**src/rtl/ahb2apb.sv**
```systemverilog
// AHB-Lite to APB bridge: one outstanding transfer at a time.
//
// An accepted AHB NONSEQ/SEQ transfer is latched, converted into an APB
// SETUP/ACCESS sequence, and completed back on AHB with OKAY or a two-cycle
// ERROR. Transfers wider than a word are rejected without touching APB.
//
// Ports:
//   aclk, aresetn   clock and synchronous active-low reset
//   ahb_*           AHB-Lite slave side (address/control in, data/response out)
//   apb_*           APB requester side (paddr/psel/penable/pwrite/pwdata/pstrb out,
//                   prdata/pready/pslverr in)
// All outputs are registered.
module ahb2apb #(
  parameter int unsigned PADDR_W = 16
) (
  input  logic               aclk,
  input  logic               aresetn,
  input  logic [31:0]        ahb_haddr,
  input  logic [2:0]         ahb_hsize,
  input  logic [1:0]         ahb_htrans,
  input  logic [31:0]        ahb_hwdata,
  input  logic               ahb_hwrite,
  input  logic               ahb_hready,
  input  logic               ahb_hselx,
  output logic [31:0]        ahb_hrdata,
  output logic               ahb_hresp,
  output logic               ahb_hreadyout,
  output logic [PADDR_W-1:0] apb_paddr,
  output logic               apb_psel,
  output logic               apb_penable,
  output logic               apb_pwrite,
  output logic [31:0]        apb_pwdata,
  output logic [3:0]         apb_pstrb,
  input  logic [31:0]        apb_prdata,
  input  logic               apb_pready,
  input  logic               apb_pslverr
);

  typedef enum logic [2:0] {
    StIdle,
    StLatch,
    StSetup,
    StAccess,
    StDone,
    StErr1,
    StErr2
  } state_e;

  state_e               state;
  logic [PADDR_W-1:0]   addr_q;
  logic                 write_q;
  logic [1:0]           size_q;
  logic                 accept;
  logic [3:0]           strb;

  // Upper address bits are outside the APB window and intentionally dropped.
  logic unused_haddr;
  assign unused_haddr = ^ahb_haddr[31:PADDR_W];

  // New transfers are only taken when the bridge is not busy with one.
  assign accept = ahb_hselx & ahb_hready & ahb_htrans[1] &
                  ((state == StIdle) | (state == StDone) | (state == StErr2));

  // Byte lanes from the latched size and low address bits; reads strobe nothing.
  always_comb begin
    strb = 4'b0000;
    if (write_q) begin
      case (size_q)
        2'd0:    strb = 4'b0001 << addr_q[1:0];
        2'd1:    strb = 4'b0011 << {addr_q[1], 1'b0};
        default: strb = 4'b1111;
      endcase
    end
  end

  // Outputs are registered alongside the state so each one already reflects
  // the state being entered.
  always_ff @(posedge aclk) begin
    if (!aresetn) begin
      state         <= StIdle;
      addr_q        <= '0;
      write_q       <= 1'b0;
      size_q        <= 2'd0;
      ahb_hrdata    <= 32'h0;
      ahb_hresp     <= 1'b0;
      ahb_hreadyout <= 1'b1;
      apb_paddr     <= '0;
      apb_psel      <= 1'b0;
      apb_penable   <= 1'b0;
      apb_pwrite    <= 1'b0;
      apb_pwdata    <= 32'h0;
      apb_pstrb     <= 4'b0000;
    end else begin
      case (state)
        StIdle, StDone, StErr2: begin
          if (accept) begin
            addr_q        <= ahb_haddr[PADDR_W-1:0];
            write_q       <= ahb_hwrite;
            size_q        <= ahb_hsize[1:0];
            ahb_hreadyout <= 1'b0;
            if (ahb_hsize > 3'd2) begin
              state     <= StErr1;
              ahb_hresp <= 1'b1;
            end else begin
              state     <= StLatch;
              ahb_hresp <= 1'b0;
            end
          end else begin
            state         <= StIdle;
            ahb_hreadyout <= 1'b1;
            ahb_hresp     <= 1'b0;
          end
        end

        // hwdata is valid in this cycle (AHB data phase); launch the APB
        // address/control so they are stable from SETUP onward.
        StLatch: begin
          state       <= StSetup;
          apb_psel    <= 1'b1;
          apb_penable <= 1'b0;
          apb_paddr   <= addr_q;
          apb_pwrite  <= write_q;
          apb_pstrb   <= strb;
          if (write_q) begin
            apb_pwdata <= ahb_hwdata;
          end
        end

        StSetup: begin
          state       <= StAccess;
          apb_penable <= 1'b1;
        end

        StAccess: begin
          if (apb_pready) begin
            apb_psel    <= 1'b0;
            apb_penable <= 1'b0;
            if (!apb_pwrite) begin
              ahb_hrdata <= apb_prdata;
            end
            if (apb_pslverr) begin
              state     <= StErr1;
              ahb_hresp <= 1'b1;
            end else begin
              state         <= StDone;
              ahb_hreadyout <= 1'b1;
            end
          end
        end

        // Second cycle of the AHB ERROR response.
        StErr1: begin
          state         <= StErr2;
          ahb_hresp     <= 1'b1;
          ahb_hreadyout <= 1'b1;
        end

        default: begin
          state         <= StIdle;
          ahb_hresp     <= 1'b0;
          ahb_hreadyout <= 1'b1;
          apb_psel      <= 1'b0;
          apb_penable   <= 1'b0;
        end
      endcase
    end
  end

endmodule

```
**config.mk**
```make
export PLATFORM = asap7
export DESIGN_NAME = ahb2apb
export DESIGN_NICKNAME = d
export VERILOG_FILES = /design/src/rtl/ahb2apb.sv
export SDC_FILE = /design/constraint.sdc
export NUM_CORES = 1
export LEC_CHECK = 0
export CAP_MARGIN = 15
export CORE_ASPECT_RATIO = 0.5
export CORE_MARGIN = 1
export CORE_UTILIZATION = 31
export CORNER = TC
export DETAILED_ROUTE_END_ITERATION = 7
export DONT_BUFFER_PORTS = 1
export SYNTH_ARGS = -nofsm -noshare
export SYNTH_HDL_FRONTEND = slang
export SYNTH_SLANG_ARGS = --single-unit
```
**constraint.sdc**
```tcl
# times in ps, capacitances in fF
create_clock -name aclk -period 320 [get_ports aclk]
set_input_delay 32 -clock aclk [delete_from_list [all_inputs] [get_ports aclk]]
set_output_delay 32 -clock aclk [all_outputs]
set_load 5 [all_outputs]
```
==> results of run 1 <==
path summary, 6_finish.rpt:
check | endpoint | slack, ps | depth (start not counted)
setup / recovery | ahb_hrdata[8]$_SDFFE_PN0P_ | 18 | 6
hold / removal | ahb_hrdata[12]$_SDFFE_PN0P_ | 6 | 3
setup reg to reg | ahb_hrdata[8]$_SDFFE_PN0P_ | 18 | 6
hold reg to reg | apb_pwrite$_SDFFE_PN0P_ | 67 | 2
flip-flops by register name, indices dropped and copies added (netlist names):
register	flops
apb_paddr	16
apb_penable	1
apb_pstrb	4
ahb_hrdata	32
addr_q	16
size_q	2
apb_pwrite	1
ahb_hresp	1
state	3
apb_psel	1
ahb_hreadyout	1
write_q	1
apb_pwdata	32
per-stage QoR:
step,setup WS (ps),power (W),hold slack [ps],instance area [µm²]
floorplan,74.3,0.000506,51.4,66.0
global placement,47.9,0.000504,39.5,65.1
detailed placement,45.8,0.000504,39.3,65.1
CTS,26.5,0.000814,-31.4,76.0
global route,14.5,0.000854,-1.07,85.7
finish,17.9,0.000831,6.32,85.7
synth_stat cells, types with 2 or more instances:
cell type / n / area share (%)
DFFHQNx1: 111 / 49
OA211x2: 102 / 18
NAND2x1: 101 / 13
INVx1: 93 / 6.2
BUFx2: 20 / 2.2
AO21x1: 7 / 0.93
BUFx3: 7 / 0.93
OA21x2: 7 / 1.1
BUFx6f: 6 / 1.3
AND3x1: 4 / 0.53
AOI21x1: 4 / 0.71
BUFx12f: 4 / 1.6
NOR2x1: 4 / 0.53
AND2x2: 3 / 0.40
AO22x1: 3 / 0.60
OR2x2: 3 / 0.40
INVx2: 2 / 0.18
OAI21x1: 2 / 0.35
OR4x1: 2 / 0.31
cell families (layout without fill, tap and decap cells):
group                     after synthesis  in the layout  synth area share (%)
AOI/OAI and AO/OA                     127            127                  22.1
DFF                                   111            111                  49.0
and+or+nand+nor                       120            120                  16.0
buffers and inverters                 133            365                  12.6
xor gates and xnor gates                1              1                 0.243
cell usage in the layout, fill, tap and decap left out:
cell type and count:
BUFx2 245, DFFHQNx1 111, OA211x2 102, NAND2x1 101, INVx1 93, BUFx4 9, AO21x1 7, OA21x2 7
BUFx3 7, AOI21x1 4, AND3x1 4, NOR2x1 4, OR2x2 3, AO22x1 3, AND2x2 3, BUFx24 3
INVx2 2, OR4x1 2, OAI21x1 2, BUFx10 2, BUFx6f 2, AND4x2 1, OR3x1 1, XOR2x2 1
AO221x1 1, AO32x1 1, OR4x2 1, INVx6 1, BUFx8 1
critical path, delay by kind of cell (launching register included):
| kind | cells | cell delay [ps] |
|---|---|---|
| AO/OA/AOI/OAI | 1 | 29 |
| buffers and inverters | 2 | 51 |
| AND/OR/NAND/NOR | 3 | 107 |
| flip-flops | 1 | 79 |
per-layer routing:
metal / vias to the layer above / share of wire (%)
M7: - / 0
M6: 0 / 0
M5: 0 / 9.5
M4: 167 / 7.5
M3: 284 / 50
M2: 2577 / 32
M1: 2051 / -
power by group through the flow:
stage / Clock [W] / Combinational, W / Sequential [W]
final: 0.000300 / 0.0000988 / 0.000432
after global routing: 0.000317 / 0.000104 / 0.000433
after CTS: 0.000307 / 0.0000754 / 0.000432
after detailed placement: 0 / 0.0000534 / 0.000451
after global placement: 0 / 0.0000530 / 0.000451
after floorplan: 0 / 0.0000575 / 0.000449
layout make-up:
cell class              count  area share, %
clock buffers              13           2.84
clock inverters             1          0.136
inverters                  95           4.88
multi-input cells         248           29.5
flip-flops and latches    111           37.8
well taps                  74           2.52
repair buffers            256           22.3
==> impl_metrics.tcl, run 1 <==
set metrics [dict create \
    fin_nets 829 \
    area_growth_pct 29.9 \
    crit_fanout 42 \
    seq_area_um2 32.4 \
    grt_pass1_vias 4467 \
    p_sw_share_pct 23.5 \
    cap_violations 0 \
    final.period_utilization_pct 94.4 \
    postRouteAntennaNets 0 \
    power.leakage_nw 86.0 \
    slew_violations 0 \
    grt_use_m2_pct 10.8 \
    fillers 951 \
    dpl.hpwl_um 920 \
    pwr_density_cell_nw_per_um2 9690 \
    die_height_um 12.3 \
    grt_max_degree 112 \
    cts.sinks 111 \
    reg2reg_from "state[1]$_SDFFE_PN0P_" \
    finClkSkew_ps 5.70 \
    path_class "reg -> reg" \
    max_freq_mhz 3310 \
    ys_warn_count 1 \
    pwr-share-clk_pct 36.1 \
    num_rows 37 \
    hold_viol_final 0 \
    hold_buffers 112 \
    clk_pin_slew_worst_paths_ps 33 \
    gr-usage-m3_pct 11.9 \
    avgSynthCellArea_um2 0.134 \
    critPathLaunch "state[1]$_SDFFE_PN0P_" \
    ys_ff_latch 111 \
    drt-total-wl_um 1520 \
    p_seq_share_pct 52.0 \
    post-cts-setup-buffers 0 \
    p_int_w 0.000636 \
    use_m4_pct 3.92 \
    layout-drive-gt1-share_pct 53.9 \
    top_usage_layer "M3" \
    numCtsBuffers 9 \
    p_switching_w 0.000195 \
    routed-via-count 5079 \
    netlist_area_um2 66.0 \
    multi_input_area_um2 25.3 \
    grt_use_total_pct 6.12 \
    insertion_delay_ps 71 \
    diodes 0 \
    cts-root-buf "BUFx4" \
    utilization_pct 41.7 \
    first_pass_iters 4 \
    finalCriticalPeriod_ps 302 \
    cp_data_required_time_ps 379 \
    cts_buffer_depth 2 \
    yosysSeqAreaShare_pct 49.0 \
    die_x_um 22.6 \
    ys.flop_type "DFFHQNx1" \
    syn_inst 492 \
    syn_nets 600 \
    cp_slowest_cell "DFFHQNx1" \
    routabilityCongestion 0.531 \
    rsz0062_at_grt "false" \
    m4_length_um 114 \
    hp-start "apb_prdata[12]" \
    status "finished, final reports clean" \
    core_um2 206 \
    drt_iter0_markers 129 \
    grt_pass1_wl_um 2120 \
    worstPathArrival_ps 362 \
    hp-class "in -> reg" \
    combPwrFrac_pct 11.9 \
    drt-vias-per-instance 6.36 \
    finalNonFillerCells 798 \
    io_buffers 0 \
    tritoncts "done" \
    tightest_slew_ps 115 \
    fin_setup_tns_ps 0 \
    async_flop_share_pct 0 \
    initial_core_util_pct 32.1 \
    htreeDepth 3 \
    wl_m2_um 493 \
    setup_violations 0 \
    overflow 0 \
    crit_path_end_kind "flip-flop" \
    path_cells "OR2x2 -> OR4x1 -> BUFx6f -> NAND2x1 -> OA211x2 -> BUFx2" \
    startpoint_type "flip-flop" \
    drc 0 \
    ios 197 \
    routedWlPerCell_um 1.91 \
    synth_cell_type_count 26 \
    critPathMaxStageDelay_ps 79 \
    placed_cells 538 \
    dieArea_um2 279 \
    dr_wl_m3_um 769 \
    max-vdd-ir-drop_mv 4.19 \
    relSlewSlack_pct 64.0 \
]
No activity file was read; power rests on OpenSTA's default activity.
==> run 2: changes to the inputs <==
Settings changed: CORE_ASPECT_RATIO 0.5 to 1.25.
==> impl_metrics.tcl, run 2 (same netlist as run 1, synthesis figures left out) <==
set metrics [dict create \
    status "finished, final reports clean" \
    hold_buffers 122 \
    htreeDepth 3 \
    m4_length_um 163 \
    fin_setup_tns_ps 0 \
    use_m4_pct 3.56 \
    overflow 0 \
    diodes 0 \
    drt_iter0_markers 99 \
    cp_top_family "buffers and inverters" \
    critPathMaxStageDelay_ps 77 \
    routed-via-count 4821 \
    utilization_pct 38.5 \
    dr_wl_m3_um 687 \
    io_buffers 0 \
    layout_commonest_cell "BUFx2" \
    dpl.hpwl_um 950 \
    hold_viol_final 0 \
    r2r_cells 6 \
    finalNonFillerCells 767 \
    gr-usage-m3_pct 11.6 \
    drt-total-wl_um 1480 \
    finClkSkew_ps 4.47 \
    post-cts-setup-buffers 0 \
    drc 0 \
    layout-drive-gt1-share_pct 48.4 \
    grt_pass1_vias 4598 \
    wl_m2_um 520 \
    fin_nets 750 \
    cp_data_required_time_ps 376 \
    cp_slowest_cell "DFFHQNx1" \
    power.leakage_nw 80.0 \
    numCtsBuffers 9 \
    seq_area_um2 32.4 \
    max_freq_mhz 3460 \
    worstPathArrival_ps 345 \
    routedWlPerCell_um 1.93 \
    reg2reg_from "state[1]$_SDFFE_PN0P_" \
    insertion_delay_ps 68 \
    cts.sinks 111 \
    top_usage_layer "M2" \
    routabilityCongestion 0.560 \
    setup_violations 0 \
    place_ws_ps 51.6 \
    pwr_density_cell_nw_per_um2 9870 \
    rsz0062_at_grt "false" \
    initial_core_util_pct 31.3 \
    first_pass_iters 4 \
    ios 197 \
    hp-start "ahb_hselx" \
    relSlewSlack_pct 61.0 \
    slew_violations 0 \
    crit_fanout 69 \
    core_um2 211 \
    worst-path-buf-inv 3 \
    clk_pin_slew_worst_paths_ps 31 \
    crit_path_end_kind "flip-flop" \
    whs_ps 7.14 \
    r2r_slack_ps 31 \
    cap_violations 0 \
    startpoint_type "flip-flop" \
    grt_pass1_wl_um 2210 \
    path_cells "INVx2 -> OR4x1 -> BUFx6f -> NAND2x1 -> OA211x2 -> BUFx2" \
    grt_use_total_pct 6.23 \
    postRouteAntennaNets 0 \
    placed_cells 583 \
    r2r_end "apb_pwdata[2]$_SDFFE_PN0P_" \
    path_class "reg -> reg" \
    area_growth_pct 23.0 \
    critPathLaunch "state[1]$_SDFFE_PN0P_" \
    finalCriticalPeriod_ps 289 \
    num_rows 60 \
    mostFrequentLayoutCells "BUFx2 (168), DFFHQNx1 (111), OA211x2 (102)" \
    setup_slack_ps 31.2 \
    hp-class "in -> reg" \
    max-vdd-ir-drop_mv 3.06 \
    drt-vias-per-instance 6.29 \
    reg.largest.list "ahb_hrdata: 32 flops, apb_pwdata: 32 flops" \
    tritoncts "done" \
    grt_max_degree 112 \
    final.period_utilization_pct 90.2 \
    die_x_um 15.0 \
    path_depth 6 \
    dieArea_um2 276 \
    tightest_slew_ps 125 \
    fillers 962 \
    endpoint "apb_pwdata[2]$_SDFFE_PN0P_" \
    cts-root-buf "BUFx4" \
    cts_buffer_depth 2 \
    die_height_um 18.3 \
    grt_use_m2_pct 12.1 \
    multi_input_area_um2 25.3 \
]
-- run 2: cell types whose count changed in the layout (fill, tap and decap cells not counted) --
cell / change
BUFx2: -77
BUFx24: -1
BUFx3: -1
BUFx4f: +1
BUFx6f: +1
INVx5: +1
INVx6: -1
-- run 2: worst min-delay path by stage --
stage,end,slack (ps),cells after the start
after floorplan,ahb_hrdata[24]$_SDFFE_PN0P_,51,1
after global routing,addr_q[9]$_SDFFE_PN0P_,0.7,3
after global placement,ahb_hreadyout$_SDFFE_PN1P_,40,1
after detailed placement,ahb_hreadyout$_SDFFE_PN1P_,41,1
after CTS,ahb_hrdata[9]$_SDFFE_PN0P_,-27,1
final,state[0]$_SDFFE_PN0P_,7,3
-- run 2: power breakdown --
group / switching, W / internal, W / total (W)
clock network: 0.000136 / 0.000150 / 0.000286
logic: 0.0000433 / 0.0000395 / 0.0000829
registers: 0.00000758 / 0.000425 / 0.000432
total: 0.000187 / 0.000614 / 0.000801
-- run 2: final cells by class --
class                      instances  share of cell area (%)
clock inverter                     1                   0.126
multi-input combinational        248                    31.2
sequential                       111                    39.9
clock buffer                      15                    2.95
inverter                          95                    5.15
timing repair buffer             177                    16.4
tap                              120                    4.31
-- run 2: metrics by stage --
step / area, µm² / power, W
final: 81.2 / 0.000801
after global placement: 66.3 / 0.000503
after global routing: 81.2 / 0.000823
after floorplan: 66.0 / 0.000506
after detailed placement: 66.3 / 0.000504
after CTS: 77.8 / 0.000801
-- run 2: worst min-delay path, delay by kind of cell --
kind	cells	cell delay, ps
simple gates	1	15
compound gates	2	44
-- run 2: metal layers --
| layer | vias up | share of wire [%] |
|---|---|---|
| M1 | 1895 | - |
| M2 | 2524 | 35 |
| M3 | 295 | 47 |
| M4 | 107 | 11 |
| M5 | 0 | 7.1 |
| M6 | 0 | 0 |
| M7 | - | 0 |
==> run 3: changes to the inputs <==
Settings changed: GPL_TIMING_DRIVEN from default to 0, RECOVER_POWER from default to 100.
==> impl_metrics.tcl, run 3 (same netlist as run 1, synthesis figures left out) <==
set metrics [dict create \
    power.leakage_nw 85.7 \
    grt_pass1_vias 4781 \
    numCtsBuffers 9 \
    insertion_delay_ps 69 \
    reg.largest.list "ahb_hrdata: 32 flops, apb_pwdata: 32 flops" \
    area_growth_pct 27.1 \
    die_x_um 15.0 \
    worstPathArrival_ps 353 \
    routed-via-count 4900 \
    tritoncts "done" \
    cp_data_required_time_ps 377 \
    place_area_um2 69.5 \
    cts-root-buf "BUFx4" \
    first_pass_iters 4 \
    tightest_slew_ps 84.0 \
    cp_slowest_cell "DFFHQNx1" \
    routabilityCongestion 0.583 \
    pwr_density_cell_nw_per_um2 9610 \
    grt_pass1_wl_um 2400 \
    hp-start "ahb_hsize[2]" \
    crit_path_end_kind "flip-flop" \
    layout_commonest_cell "BUFx2" \
    htreeDepth 3 \
    path_cells "BUFx2 -> AND4x2 -> OAI21x1 -> BUFx2 -> NAND2x1 -> OA211x2 -> BUFx2" \
    max_freq_mhz 3380 \
    io_buffers 0 \
    r2r_end "addr_q[4]$_SDFFE_PN0P_" \
    rsz0062_at_grt "false" \
    core_um2 211 \
    hold_viol_final 0 \
    r2r_cells 7 \
    drt_iter0_markers 69 \
    drt-vias-per-instance 6.17 \
    utilization_pct 39.8 \
    startpoint_type "flip-flop" \
    whs_endpoint "state[2]$_SDFFE_PN0P_" \
    hp-class "in -> reg" \
    cts_buffer_depth 2 \
    clk_pin_slew_worst_paths_ps 33 \
    finalInstanceArea_um2 83.9 \
    grt_use_total_pct 6.89 \
    routedWlPerCell_um 2.01 \
    status "finished, final reports clean" \
    die_height_um 18.3 \
    fin_nets 777 \
    hold_path_depth 3 \
    dpl.hpwl_um 1170 \
    drc 0 \
    ios 197 \
    path_depth 7 \
    dieArea_um2 276 \
    grt_use_m2_pct 12.9 \
    overflow 0 \
    path_class "reg -> reg" \
    layout-drive-gt1-share_pct 50.4 \
    num_rows 60 \
    top_usage_layer "M3" \
    cp_top_family "buffers and inverters" \
    finClkSkew_ps 5.96 \
    critPathMaxStageDelay_ps 55 \
    grt_max_degree 19 \
    cts.sinks 111 \
    setup_violations 0 \
    gr-usage-m3_pct 13.6 \
    use_m4_pct 3.70 \
    diodes 0 \
    relSlewSlack_pct 73.8 \
    initial_core_util_pct 31.3 \
    worst-path-buf-inv 3 \
    reg2reg_from "state[0]$_SDFFE_PN0P_" \
    fin_setup_tns_ps 0 \
    max-vdd-ir-drop_mv 3.62 \
    drt-total-wl_um 1600 \
    finalCriticalPeriod_ps 296 \
    crit_top_cell "BUFx2" \
    final.period_utilization_pct 92.5 \
    crit_fanout 10 \
    slew_violations 0 \
    postRouteAntennaNets 0 \
    mostFrequentLayoutCells "BUFx2 (191), DFFHQNx1 (111), OA211x2 (102)" \
    r2r_slack_ps 24 \
    cap_violations 0 \
]
==> run 3: cell types whose count changed in the layout (fill, tap and decap cells not counted), sizes merged <==
cell  delta
BUF     +25
INV      +2
==> run 3: worst max-delay path by stage <==
stage          slack (ps)                          end                  start
2_1_floorplan          74   ahb_hrdata[0]$_SDFFE_PN0P_  state[0]$_SDFFE_PN0P_
3_3_place_gp           60  apb_pwdata[14]$_SDFFE_PN0P_  state[1]$_SDFFE_PN0P_
3_5_place_dp           59      addr_q[13]$_SDFFE_PN0P_  state[0]$_SDFFE_PN0P_
4_1_cts                41  apb_pwdata[13]$_SDFFE_PN0P_  state[1]$_SDFFE_PN0P_
5_1_grt                14       addr_q[4]$_SDFFE_PN0P_  state[0]$_SDFFE_PN0P_
6_report               24       addr_q[4]$_SDFFE_PN0P_  state[0]$_SDFFE_PN0P_
==> run 3: final cells by class <==
cell class              instances  area [µm²]
multi-input cells             248        25.3
plain buffers                  38        3.89
flip-flops and latches        111        32.4
clock inverters                 3       0.292
repair buffers                166        12.1
well taps                     120        3.50
fillers                      1034         127
inverters                      95        4.18
clock buffers                  13        2.20
==> run 3: power by group <==
group,switching [W],internal (W),total [W],leakage (nW)
combinational,0.0000460,0.0000416,0.0000876,57.8
sequential,0.00000650,0.000424,0.000431,24.4
clock,0.000143,0.000145,0.000287,3.48
==> run 3: worst reg2reg max path: cells and delay by family, from the launching register on <==
family | cells | stage delay, ps
buf+inv | 3 | 105
compound gates | 2 | 63
simple gates | 2 | 62
flops | 1 | 55
==> run 3: stage by stage <==
stage	total power [W]	setup slack, ps	instances	hold WS [ps]
after floorplan	0.000506	74.3	492	51.4
after global placement	0.000514	60.4	612	51.5
after detailed placement	0.000514	59.5	612	51.6
after CTS	0.000806	40.6	754	-28.0
after global routing	0.000825	13.9	794	0.503
final	0.000806	23.9	794	4.12
==> run 3: timing repair <==
action,in CTS,in global routing
gates resized for setup,0,0
setup buffers,0,0
hold endpoints to repair,85,22
setup endpoints to repair,0,0
hold buffers,126,40
==> run 3: routing by layer <==
layer,wire (µm),up-vias
M7,0,-
M6,0,0
M5,106,0
M4,172,113
M3,749,324
M2,566,2514
M1,-,1949
